### src/rtl/wavetable_scheduler.sv
// wavetable_scheduler: shares one wavetable ROM among NUM_VOICES oscillators,
// servicing each active voice once per sample tick in ascending order.
module wavetable_scheduler #(
    parameter int NUM_VOICES = 4,
    parameter int A_WIDTH    = 12,
    parameter int ROM_LAT    = 2
) (
    input  logic                          Clk,
    input  logic                          Reset,
    input  logic                          sampleTick,
    input  logic [NUM_VOICES-1:0]         voiceActive,
    input  logic [NUM_VOICES*A_WIDTH-1:0] addrIn,
    output logic [NUM_VOICES-1:0]         voiceEn,
    output logic [NUM_VOICES-1:0]         voiceLoad,
    output logic [A_WIDTH-1:0]            romAddr,
    output logic                          romRd,
    output logic [3:0]                    voiceSel,
    output logic                          busy,
    output logic                          frameDone,
    output logic                          overrun
);
    localparam int CW = ROM_LAT > 2 ? $clog2(ROM_LAT - 1) : 1;

    typedef enum logic [2:0] {IDLE, ENABLE, READ, WAIT, LOAD, DONE} state_t;

    state_t                 state, state_n;
    logic [CW-1:0]          cnt, cnt_n;
    logic [3:0]             sel, sel_n, first, next;
    logic                   first_ok, next_ok, start;
    logic [NUM_VOICES-1:0]  mask_r;
    logic [A_WIDTH-1:0]     addr_r;

    assign start = sampleTick && (state == IDLE || state == DONE);

    // Lowest active voice for a new frame, and next set mask bit above the current voice.
    always_comb begin
        first    = '0;
        first_ok = 1'b0;
        next     = '0;
        next_ok  = 1'b0;
        for (int i = NUM_VOICES - 1; i >= 0; i--) begin
            if (voiceActive[i]) begin
                first    = 4'(i);
                first_ok = 1'b1;
            end
            if (mask_r[i] && i > int'(sel)) begin
                next    = 4'(i);
                next_ok = 1'b1;
            end
        end
    end

    always_ff @(posedge Clk) begin
        if (Reset) begin
            state   <= IDLE;
            cnt     <= '0;
            sel     <= '0;
            mask_r  <= '0;
            addr_r  <= '0;
            overrun <= 1'b0;
        end else begin
            state   <= state_n;
            cnt     <= cnt_n;
            sel     <= sel_n;
            mask_r  <= start ? voiceActive : mask_r;
            addr_r  <= state == READ ? romAddr : addr_r;
            overrun <= overrun | (sampleTick & busy);
        end
    end

    always_comb begin
        state_n = state;
        cnt_n   = cnt;
        sel_n   = sel;
        case (state)
            IDLE, DONE: begin
                state_n = !start ? IDLE : first_ok ? ENABLE : DONE;
                sel_n   = (start && first_ok) ? first : sel;
            end
            ENABLE: state_n = READ;
            READ: begin
                state_n = ROM_LAT == 1 ? LOAD : WAIT;
                cnt_n   = CW'(ROM_LAT - 2);
            end
            WAIT: begin
                state_n = cnt == '0 ? LOAD : WAIT;
                cnt_n   = cnt == '0 ? cnt : cnt - 1'b1;
            end
            LOAD: begin
                state_n = next_ok ? ENABLE : DONE;
                sel_n   = next_ok ? next : sel;
            end
            default: state_n = IDLE;
        endcase
    end

    always_comb begin
        voiceEn   = state == ENABLE ? NUM_VOICES'(1) << sel : '0;
        voiceLoad = state == LOAD ? NUM_VOICES'(1) << sel : '0;
        romRd     = state == READ;
        romAddr   = state == READ ? addrIn[int'(sel)*A_WIDTH +: A_WIDTH] : addr_r;
        voiceSel  = sel;
        busy      = state == ENABLE || state == READ || state == WAIT || state == LOAD;
        frameDone = state == DONE;
    end
endmodule
### config.mk
export PLATFORM = ihp-sg13g2
export DESIGN_NAME = wavetable_scheduler
export DESIGN_NICKNAME = d
export VERILOG_FILES = /design/src/rtl/wavetable_scheduler.sv
export SDC_FILE = /design/constraint.sdc
export NUM_CORES = 1
export LEC_CHECK = 0
export ABC_AREA = 0
export BUFFER_PORTS_ARGS = -buffer_cell sg13g2_buf_4
export CAP_MARGIN = 20
export CORE_UTILIZATION = 52
export DETAILED_ROUTE_END_ITERATION = 8
export PLACE_DENSITY = 0.85
export SYNTH_ARGS = -nofsm -noshare
export SYNTH_HDL_FRONTEND = slang
export SYNTH_SLANG_ARGS = --single-unit
### constraint.sdc
create_clock -name Clk -period 1.6 [get_ports Clk]
set_input_delay 0.48 -clock Clk [delete_from_list [all_inputs] [get_ports Clk]]
set_output_delay 0.48 -clock Clk [all_outputs]
set_load 0.005 [all_outputs]
==> results of run 1 <==
==> flip-flops by register name, indices dropped and copies added, names as in the netlist <==
name	count
addr_r	12
mask_r	3
state	3
voiceSel	2
overrun	1
==> what timing repair did <==
| action | 4_1_cts | 5_1_grt |
|---|---|---|
| setup endpoints to repair | 0 | 18 |
| setup buffers | 0 | 3 |
| gates resized for setup | 0 | 7 |
| hold endpoints to repair | 0 | 0 |
==> cell type report <==
| cell class | count | area, um2 | share of cell area [%] |
|---|---|---|---|
| clock inverters | 3 | 16.3 | 0.406 |
| clock buffers | 5 | 72.6 | 1.80 |
| flip-flops and latches | 21 | 1030 | 25.6 |
| repair buffers | 96 | 1300 | 32.3 |
| multi-input cells | 100 | 1400 | 34.8 |
| inverters | 7 | 39.9 | 0.991 |
| tie cells | 23 | 167 | 4.15 |
==> critical path, delay by kind of cell, from the launching register on <==
kind,cells,cell delay (ns)
simple gates,3,0.31
flops,1,0.19
buf+inv,3,0.34
==> cell usage after synthesis, drive strengths merged, types with 2 or more instances <==
library cell | instances | area share (%)
inv | 7 | 1.5
nand2b | 6 | 2.0
nand4 | 2 | 0.81
a221oi | 2 | 1.1
a21oi | 8 | 2.7
and2 | 2 | 0.75
nor2 | 10 | 2.9
mux4 | 12 | 17
o21ai | 4 | 1.4
nor2b | 15 | 5.1
buf | 12 | 7.3
nor3 | 8 | 3.0
nand3 | 3 | 1.0
nand2 | 8 | 2.3
dfrbpq | 21 | 38
xnor2 | 2 | 1.1
mux2 | 13 | 8.8
==> layer usage <==
layer / routed length, um / track usage, % / vias up
Metal5: 0 / 0 / -
Metal4: 191 / 0 / 0
Metal3: 2860 / 12.1 / 38
Metal2: 3480 / 21.0 / 627
Metal1: - / - / 734
==> where the power goes <==
group          internal [W]  total [W]  switching, W
combinational      0.000296   0.000467      0.000171
clock              0.000121   0.000248      0.000127
sequential         0.000777   0.000799     0.0000213
==> worst paths after layout <==
kind | slack [ns] | endpoint | from
setup / recovery | 0.09 | voiceLoad[1] | state[1]
setup reg to reg | 0.48 | voiceSel[1] | voiceSel[0]
hold / removal | 0.30 | overrun | overrun
hold reg to reg | 0.30 | overrun | overrun
==> cells by family after synthesis <==
| kind of cell | count (synthesis) |
|---|---|
| AOI/OAI and AO/OA | 15 |
| xor gates and xnor gates | 2 |
| buffers and inverters | 19 |
| DFF | 21 |
| muxes | 25 |
| other | 2 |
| and+or+nand+nor | 58 |
==> through the flow <==
stage / util (%) / cells
floorplan: - / 163
global placement: 80.5 / 244
detailed placement: 80.5 / 244
CTS: 82.4 / 252
global route: 83.3 / 255
finish: 83.3 / 255
==> summary.md, run 1 <==
| Metric | Value |
|---|---|
| Antenna viol nets, final | `0` |
| Slew headroom | `90.7%` |
| Cts bufs inserted | `5` |
| Starting Density | `a little under three fifths` |
| Largest net degree at the start of global routing | `9` |
| Cell count of the worst hold path | `2` |
| Slew @ Worst Pin | `0.233 ns` |
| DR vias/cell | `between 5 and 6` |
| CP Capture Type | `primary output` |
| Mean post-synth cell area | `roughly 19 um2` |
| Critical path's largest stage delay | `about 0.19 ns` |
| Most common cell after layout, fill and taps aside | `buf_4` |
| Max-fanout violation count | `0` |
| Area after DPL | `3890 um2` |
| Fin crit share | `a little over nine tenths` |
| Fillers | `180` |
| Fmax | `between 0.6 and 0.7 GHz` |
| Later-pin clock latency in the skew report | `0.20 ns` |
| Pleak | `roughly 89 nW` |
| Setup CP Type | `reg2out` |
| CTS Hold Bufs | `0` |
| Post-place setup slack | `approximately 0.17 ns` |
| Fin Hold WS | `roughly 0.30 ns` |
| Max_cap viols | `0` |
| Tap cells | `0` |
| Worst-path clk slew | `around 0.05 ns` |
| Warnings from Yosys | `1` |
| Core Area | `about 4800 um2` |
| WL final | `6530 um` |
| Global Route Usage Sum | `~8.0%` |
| Library cells used by synthesis | `32` |
| Residual DRC | `0` |
| Mux cell area share after synthesis | `between 20% and 30%` |
| Area delta synth->final | `50.6%` |
| Tot Pwr | `0.00151 W` |
| Clock sinks | `21` |
| CTS tree | `built` |
| Worst path slowest cell | `dfrbpq_1` |
| R2R depth | `7` |
| Fin. Hold Viols | `0` |
| I/O pin count | `83` |
| Die area | `about 11000 um2` |
| Tmin final | `about 1.5 ns` |
| Status | `finished clean` |
| Number of global-route vias before repair | `1432` |
| Remaining Overflow, GRT | `0` |
| Cells after Synth | `between 100 and 150` |
| Critical-path cell list | `buf_1, nor2_2, nand2_2, buf_1, nor2_1, buf_4` |
| Setup Viol. Count Final | `0` |
| H-tree lvl count | `2` |
| First-pass GRT wire length | `approximately 9700 um` |
| Ys flop type | `dfrbpq_1` |
| Register bit count reported by yosys | `21` |
| Fin area | `slightly above 4000 um2` |
| Arr. time, crit path | `1.03 ns` |
| Largest family of logic cells by synthesized area | `multiplexers` |
| Compound-cell area share of the yosys netlist | `~5.6%` |
| Std-Cell Rows | `18` |
| Initial DRC Count | `82` |
| Final GP Congestion | `about 0.57` |
| CTS Buffer Depth | `2` |
| Final worst setup slack | `slightly above 0.09 ns` |
| Final setup TNS | `0 ns` |
| Initial antenna violation count | `0` |
| Cell Area, Synth | `2670 um2` |
| Final Max Tran Viols | `0` |
| Die Height | `around 110 um` |
| HPWL after DPL | `about 5600 um` |
| Pwr dens | `around 380 nW/um2` |
| Startpoint Class | `flop` |
| Via count | `about 1400` |
| Ant diodes | `0` |
| Post-synthesis xor/xnor area fraction | `about 1.1%` |
| CP Max Fanout | `7` |
| Hold Path Class | `reg2reg` |
| Root Driver | `buf_4` |
| Most used cell, CP | `buf_1` |
| RSZ-0062 raised after global routing | `no` |
| Share of layout cells above drive strength 1 | `approximately two fifths` |
| Most frequent cells in the layout | `buf_4, tiehi, dfrbpq_1` |
| Fin nets | `slightly above 300` |
| Port bufs | `80` |
| Die W | `approximately 110 um` |
| Register area share after synthesis | `between 30% and 40%` |
| DR WL/cell | `around 26 um` |
| DRT Pass-1 Iters | `4` |
| Worst vdd ir | `around 0.0019 V` |
| Critical Path RT | `approximately 1.1 ns` |
| Simple-gate portion of the synthesized area | `about a fifth` |
| Final Skew | `0.00586 ns` |
Power figures use the tool's default switching activity.
==> run 2, diff against run 1 <==
--- a/config.mk
+++ b/config.mk
@@ -8,6 +8,7 @@
 export ABC_AREA = 0
 export BUFFER_PORTS_ARGS = -buffer_cell sg13g2_buf_4
 export CAP_MARGIN = 20
+export CORE_MARGIN = 22
 export CORE_UTILIZATION = 52
 export DETAILED_ROUTE_END_ITERATION = 8
 export PLACE_DENSITY = 0.85
==> summary.md, run 2 (synthesis results as in run 1) <==
| Metric | Value |
|---|---|
| DRT Pass-1 Iters | `4 (unchanged)` |
| Worst path slowest cell | `dfrbpq_2` |
| Arr. time, crit path | `1.07 ns (+0.04 ns)` |
| RSZ-0062 raised after global routing | `yes` |
| Ant diodes | `0 (unchanged)` |
| I/O pin count | `83 (unchanged)` |
| Global Route Usage Sum | `7.51% (-0.50 points)` |
| Area after DPL | `3900 um2 (+0.19%)` |
| Share of layout cells above drive strength 1 | `39.0% (+0.61 points)` |
| Root Driver | `buf_4` |
| Fin Hold WS | `0.290 ns (-0.00540 ns)` |
| HPWL after DPL | `6250 um (+12%)` |
| Top Usage Layer GRT | `Metal2` |
| H-tree lvl count | `2 (unchanged)` |
| Fin crit share | `96.6% (+2.4 points)` |
| Die area | `13400 um2 (+18%)` |
| Largest register FFs | `12 (unchanged)` |
| Clock sinks | `21 (unchanged)` |
| Top delay family on crit path | `multiplexers` |
| Number of global-route vias before repair | `1485 (+3.7%)` |
| Tot Pwr | `0.00152 W (+0.27%)` |
| Pwr dens | `379 nW/um2 (+0.73%)` |
| # Post-CTS Setup Buffers | `0 (unchanged)` |
| Critical-path cell list | `buf_2, mux4_1, mux2_1, buf_4` |
| Tmin final | `1.55 ns (+0.0381 ns)` |
| Residual DRC | `0 (unchanged)` |
| Die Height | `116 um (+8.4%)` |
| Std-Cell Rows | `18 (unchanged)` |
| Initial DRC Count | `190 (+130%)` |
| Final Skew | `0.00461 ns (-0.00125 ns)` |
| Max-fanout violation count | `0 (unchanged)` |
| Later-pin clock latency in the skew report | `0.19 ns (about the same)` |
| DR WL/cell | `28.3 um (+11%)` |
| Metal2 global-route usage | `20.1% (-0.89 points)` |
| Core Area | `4870 um2 (+0.68%)` |
| Remaining Overflow, GRT | `0 (unchanged)` |
| Fin area | `4010 um2 (-0.45%)` |
| Antenna viol nets, final | `0 (unchanged)` |
| Via count | `1407 (+0.57%)` |
| CP Capture Type | `primary output` |
| Status | `finished clean` |
| Area delta synth->final | `50.0%` |
| Post-place setup slack | `0.156 ns (-0.0134 ns)` |
| Tap cells | `0 (unchanged)` |
| Max_cap viols | `0 (unchanged)` |
| CTS Hold Bufs | `0 (unchanged)` |
| CP Max Fanout | `5 (-2)` |
| Final Max Tran Viols | `0 (unchanged)` |
| Fin. Hold Viols | `0 (unchanged)` |
| CP bufs+invs | `2 (-1)` |
| Biggest regs | `addr_r: 12 flops, mask_r: 3 flops, state: 3 flops` |
| Setup Viol. Count Final | `0 (unchanged)` |
| Port bufs | `80 (unchanged)` |
| Cts bufs inserted | `5 (unchanged)` |
| CTS tree | `built` |
| Cell count of the worst hold path | `2 (unchanged)` |
| CTS Buffer Depth | `2 (unchanged)` |
| Setup CP Type | `reg2out` |
| Startpoint Class | `flop` |
| Layout Utilization | `82.4% (-0.93 points)` |
| Initial antenna violation count | `0 (unchanged)` |
| Critical path's largest stage delay | `0.25 ns (+0.06 ns)` |
| Critical path depth in cells | `4 (-2)` |
| Routing usage on Metal4 | `0.175% (+0.18 points)` |
| Final worst setup slack | `0.0548 ns (-0.0381 ns)` |
| Starting Density | `54.9% (-0.37 points)` |
| Most frequent cells in the layout | `buf_4, tiehi, dfrbpq_1` |
| Largest net degree at the start of global routing | `9 (unchanged)` |
| Post-cts sizing count | `4 (+4)` |
| WL final | `7110 um (+9.0%)` |
| Hold Path Class | `reg2reg` |
| Fmax | `0.647 GHz (-2.5%)` |
| Final GP Congestion | `0.620 (+8.7%)` |
| Largest reg by FF count | `addr_r` |
| Critical Path RT | `1.12 ns (about the same)` |
| Die W | `116 um (+8.4%)` |
| First-pass GRT wire length | `11000 um (+13%)` |
| GR Layer Usage Metal3 | `11.0% (-1.1 points)` |
| Pleak | `87.8 nW (-0.87%)` |
| Worst-path clk slew | `0.05 ns (about the same)` |
| DR vias/cell | `5.61 (+2.2%)` |
| Most common cell after layout, fill and taps aside | `buf_4` |
| Slew @ Worst Pin | `0.197 ns (-0.0355 ns)` |
| R2R depth | `6 (-1)` |
| Fin nets | `305 (-1.3%)` |
| Slew headroom | `92.1% (+1.4 points)` |
| Worst vdd ir | `0.00305 V (+64%)` |
run 2: changes by cell type in the layout (fill, tap and decap cells not counted):
cell      previous run  this run
buf_1               10         7
buf_2                4         2
buf_8                0         1
nand2b_1             5         6
dfrbpq_2             1         3
dfrbpq_1            20        18
nand2b_2             1         0
run 2: power by group:
group	switching (W)	total (W)	internal, W
sequential	0.0000282	0.000807	0.000778
combinational	0.000165	0.000462	0.000297
clock	0.000128	0.000249	0.000121
total	0.000321	0.00152	0.00120
run 2: cell type report:
cell class	count	area, um2
multi-input combinational	100	1400
timing repair buffer	92	1280
sequential	21	1030
fill	196	858
tie	23	167
clock buffer	5	72.6
inverter	7	39.9
clock inverter	3	16.3
run 2: worst min-delay path: stages, from the launching register on:
cell	delay, ns
dfrbpq_1	0.18
a21oi_1	0.05
nor2_1	0.03
run 2: routing by layer:
layer / routed length [um] / up-vias
Metal1: - / 723
Metal2: 3890 / 640
Metal3: 3000 / 44
Metal4: 223 / 0
Metal5: 0 / -
run 2: through the flow:
stage               setup TNS (ns)  instances
floorplan                        0        163
global placement                 0        243
detailed placement               0        243
CTS                              0        251
global route              -0.00586        251
finish                           0        251
run 2: worst paths after layout:
kind	from	endpoint	slack, ns
setup reg to reg	voiceSel[0]	state[2]	0.40
hold / removal	overrun	overrun	0.29
setup / recovery	voiceSel[0]	romAddr[9]	0.05
hold reg to reg	overrun	overrun	0.29
==> run 3, diff against run 2 <==
--- a/config.mk
+++ b/config.mk
@@ -8,10 +8,11 @@
 export ABC_AREA = 0
 export BUFFER_PORTS_ARGS = -buffer_cell sg13g2_buf_4
 export CAP_MARGIN = 20
+export CORE_ASPECT_RATIO = 1.25
 export CORE_MARGIN = 22
-export CORE_UTILIZATION = 52
+export CORE_UTILIZATION = 48
 export DETAILED_ROUTE_END_ITERATION = 8
-export PLACE_DENSITY = 0.85
+export PLACE_DENSITY = 0.79
 export SYNTH_ARGS = -nofsm -noshare
 export SYNTH_HDL_FRONTEND = slang
 export SYNTH_SLANG_ARGS = --single-unit
==> constraint.sdc (replaced) <==
create_clock -name Clk -period 1.57 [get_ports Clk]
set_input_delay 0.471 -clock Clk [delete_from_list [all_inputs] [get_ports Clk]]
set_output_delay 0.471 -clock Clk [all_outputs]
set_load 0.005 [all_outputs]
==> summary.md, run 3 (synthesis results as in run 1) <==
| Metric | Value |
|---|---|
| Status | `finished clean` |
| Pwr dens | `383 nW/um2 (+1.2%)` |
| Global Route Usage Sum | `7.04% (-0.47 points)` |
| Die area | `14100 um2 (+5.4%)` |
| CP Max Fanout | `8 (+3)` |
| Largest reg by FF count | `addr_r` |
| Final setup TNS | `0 ns (unchanged)` |
| Final Instance Count excl. Fillers | `254 (+1.2%)` |
| Final Skew | `0.00370 ns (-0.000908 ns)` |
| Setup crit start | `voiceSel[0]` |
| Root Driver | `buf_4` |
| Setup CP Type | `reg2out` |
| Top delay family on crit path | `multiplexers` |
| Largest register FFs | `12 (unchanged)` |
| Worst vdd ir | `0.00204 V (-33%)` |
| CTS tree | `built` |
| Die W | `111 um (-4.3%)` |
| Core Area | `5260 um2 (+8.1%)` |
| Fin crit share | `94.5%` |
| Tmin final | `approximately 1.5 ns` |
| Max-fanout violation count | `0 (unchanged)` |
| DRT Pass-1 Iters | `4 (unchanged)` |
| Final Max Tran Viols | `0 (unchanged)` |
| Worst path slowest cell | `mux4_1` |
| Fin. Hold Viols | `0 (unchanged)` |
| Remaining Overflow, GRT | `0 (unchanged)` |
| Port bufs | `80 (unchanged)` |
| FF-to-FF Start | `voiceSel[0]` |
| First-pass GRT wire length | `10400 um (-5.1%)` |
| Antenna viol nets, final | `0 (unchanged)` |
| Arr. time, crit path | `1.01 ns (-0.06 ns)` |
| Later-pin clock latency in the skew report | `0.20 ns (about the same)` |
| H-tree lvl count | `2 (unchanged)` |
| Startpoint Class | `flop` |
| Critical Path RT | `1.10 ns (-0.02 ns)` |
| Max_cap viols | `0 (unchanged)` |
| Critical path's largest stage delay | `0.25 ns (about the same)` |
| Most used cell, CP | `buf_4` |
| Cell total after placement | `245 (+0.82%)` |
| Initial DRC Count | `60 (-68%)` |
| I/O pin count | `83 (unchanged)` |
| Die Height | `127 um (+10%)` |
| Starting Density | `50.8% (-4.1 points)` |
| Number of global-route vias before repair | `1400 (-5.7%)` |
| R2r setup slk | `0.40 ns (about the same)` |
| Via count | `1380 (-1.9%)` |
| Share of layout cells above drive strength 1 | `39.8% (+0.72 points)` |
| Critical-path cell list | `buf_4, mux4_1, mux2_1, buf_4` |
| Ant diodes | `0 (unchanged)` |
| CP Capture Type | `primary output` |
| Worst-path clk slew | `0.05 ns (about the same)` |
| Hold Path Class | `reg2reg` |
| CP bufs+invs | `2 (unchanged)` |
| Cts bufs inserted | `5 (unchanged)` |
| Clock sinks | `21 (unchanged)` |
| Tap cells | `0 (unchanged)` |
| WL final | `6890 um (-3.2%)` |
| Pleak | `115 nW (+31%)` |
| Setup Viol. Count Final | `0 (unchanged)` |
| Std-Cell Rows | `21 (+3)` |
| Fmax | `slightly below 0.7 GHz` |
| DR vias/cell | `5.43 (-3.1%)` |
| Biggest regs | `addr_r: 12 flops, mask_r: 3 flops, state: 3 flops` |
| Final GP Congestion | `0.591 (-4.6%)` |
| Slew headroom | `89.7% (-2.5 points)` |
| HPWL after DPL | `6050 um (-3.2%)` |
| Min-delay src | `overrun` |
| Initial antenna violation count | `0 (unchanged)` |
| RSZ-0062 raised after global routing | `no` |
| DR WL/cell | `27.1 um (-4.3%)` |
| Slew @ Worst Pin | `0.259 ns (+0.0620 ns)` |
| Largest net degree at the start of global routing | `9 (unchanged)` |
| Most common cell after layout, fill and taps aside | `buf_4` |
| Area delta synth->final | `51.3%` |
| Fin nets | `308 (+0.98%)` |
| CTS Buffer Depth | `2 (unchanged)` |
| Residual DRC | `0 (unchanged)` |
| Most frequent cells in the layout | `buf_4, tiehi, dfrbpq_1` |
## run 3: metal layers
metal / wire [um] / global-route usage [%]
Metal3: 2880 / 9.73
Metal5: 0 / 0
Metal2: 3880 / 19.9
Metal4: 128 / 0
## run 3: per-stage QoR
stage / hold slack [ns] / power (W) / area [um2] / setup slack, ns / utilization, %
floorplan: 0.269 / 0.00110 / 2830 / 0.332 / -
global placement: 0.278 / 0.00128 / 3900 / 0.164 / 74.2
detailed placement: 0.287 / 0.00130 / 3900 / 0.152 / 74.2
CTS: 0.299 / 0.00155 / 4000 / 0.0226 / 76.2
global route: 0.322 / 0.00162 / 4040 / 0.00745 / 76.9
finish: 0.296 / 0.00155 / 4040 / 0.0865 / 76.9
## run 3: worst reg2reg max path, stage delays in order, from the launching register on
cell	delay, ns
dfrbpq_1	0.19
buf_4	0.15
buf_1	0.15
inv_1	0.08
nand3_1	0.09
nand4_1	0.22
a21oi_1	0.12
nor3_1	0.05
## run 3: path summary, 6_finish.rpt
check	endpoint	depth (start not counted)
worst max-delay path	romAddr[3]	4
worst min-delay path	overrun	2
worst max register to register	voiceSel[1]	7
worst min register to register	overrun	2
## run 3: power breakdown
group          total [W]  switching, W  internal, W
sequential      0.000811     0.0000190     0.000792
combinational   0.000486      0.000177     0.000309
clock           0.000253      0.000129     0.000123
## run 3: cell type report
class	count	area, um2
clock buffer	5	72.6
multi-input combinational	100	1410
sequential	21	1030
timing repair buffer	95	1310
inverter	7	39.9
fill	215	1210
clock inverter	3	16.3
tie	23	167
## run 3: what timing repair did
item | 4_1_cts | 5_1_grt
hold buffers | 0 | 0
resized for setup | 1 | 10
setup endpoints to repair | 8 | 15
setup buffers | 1 | 0
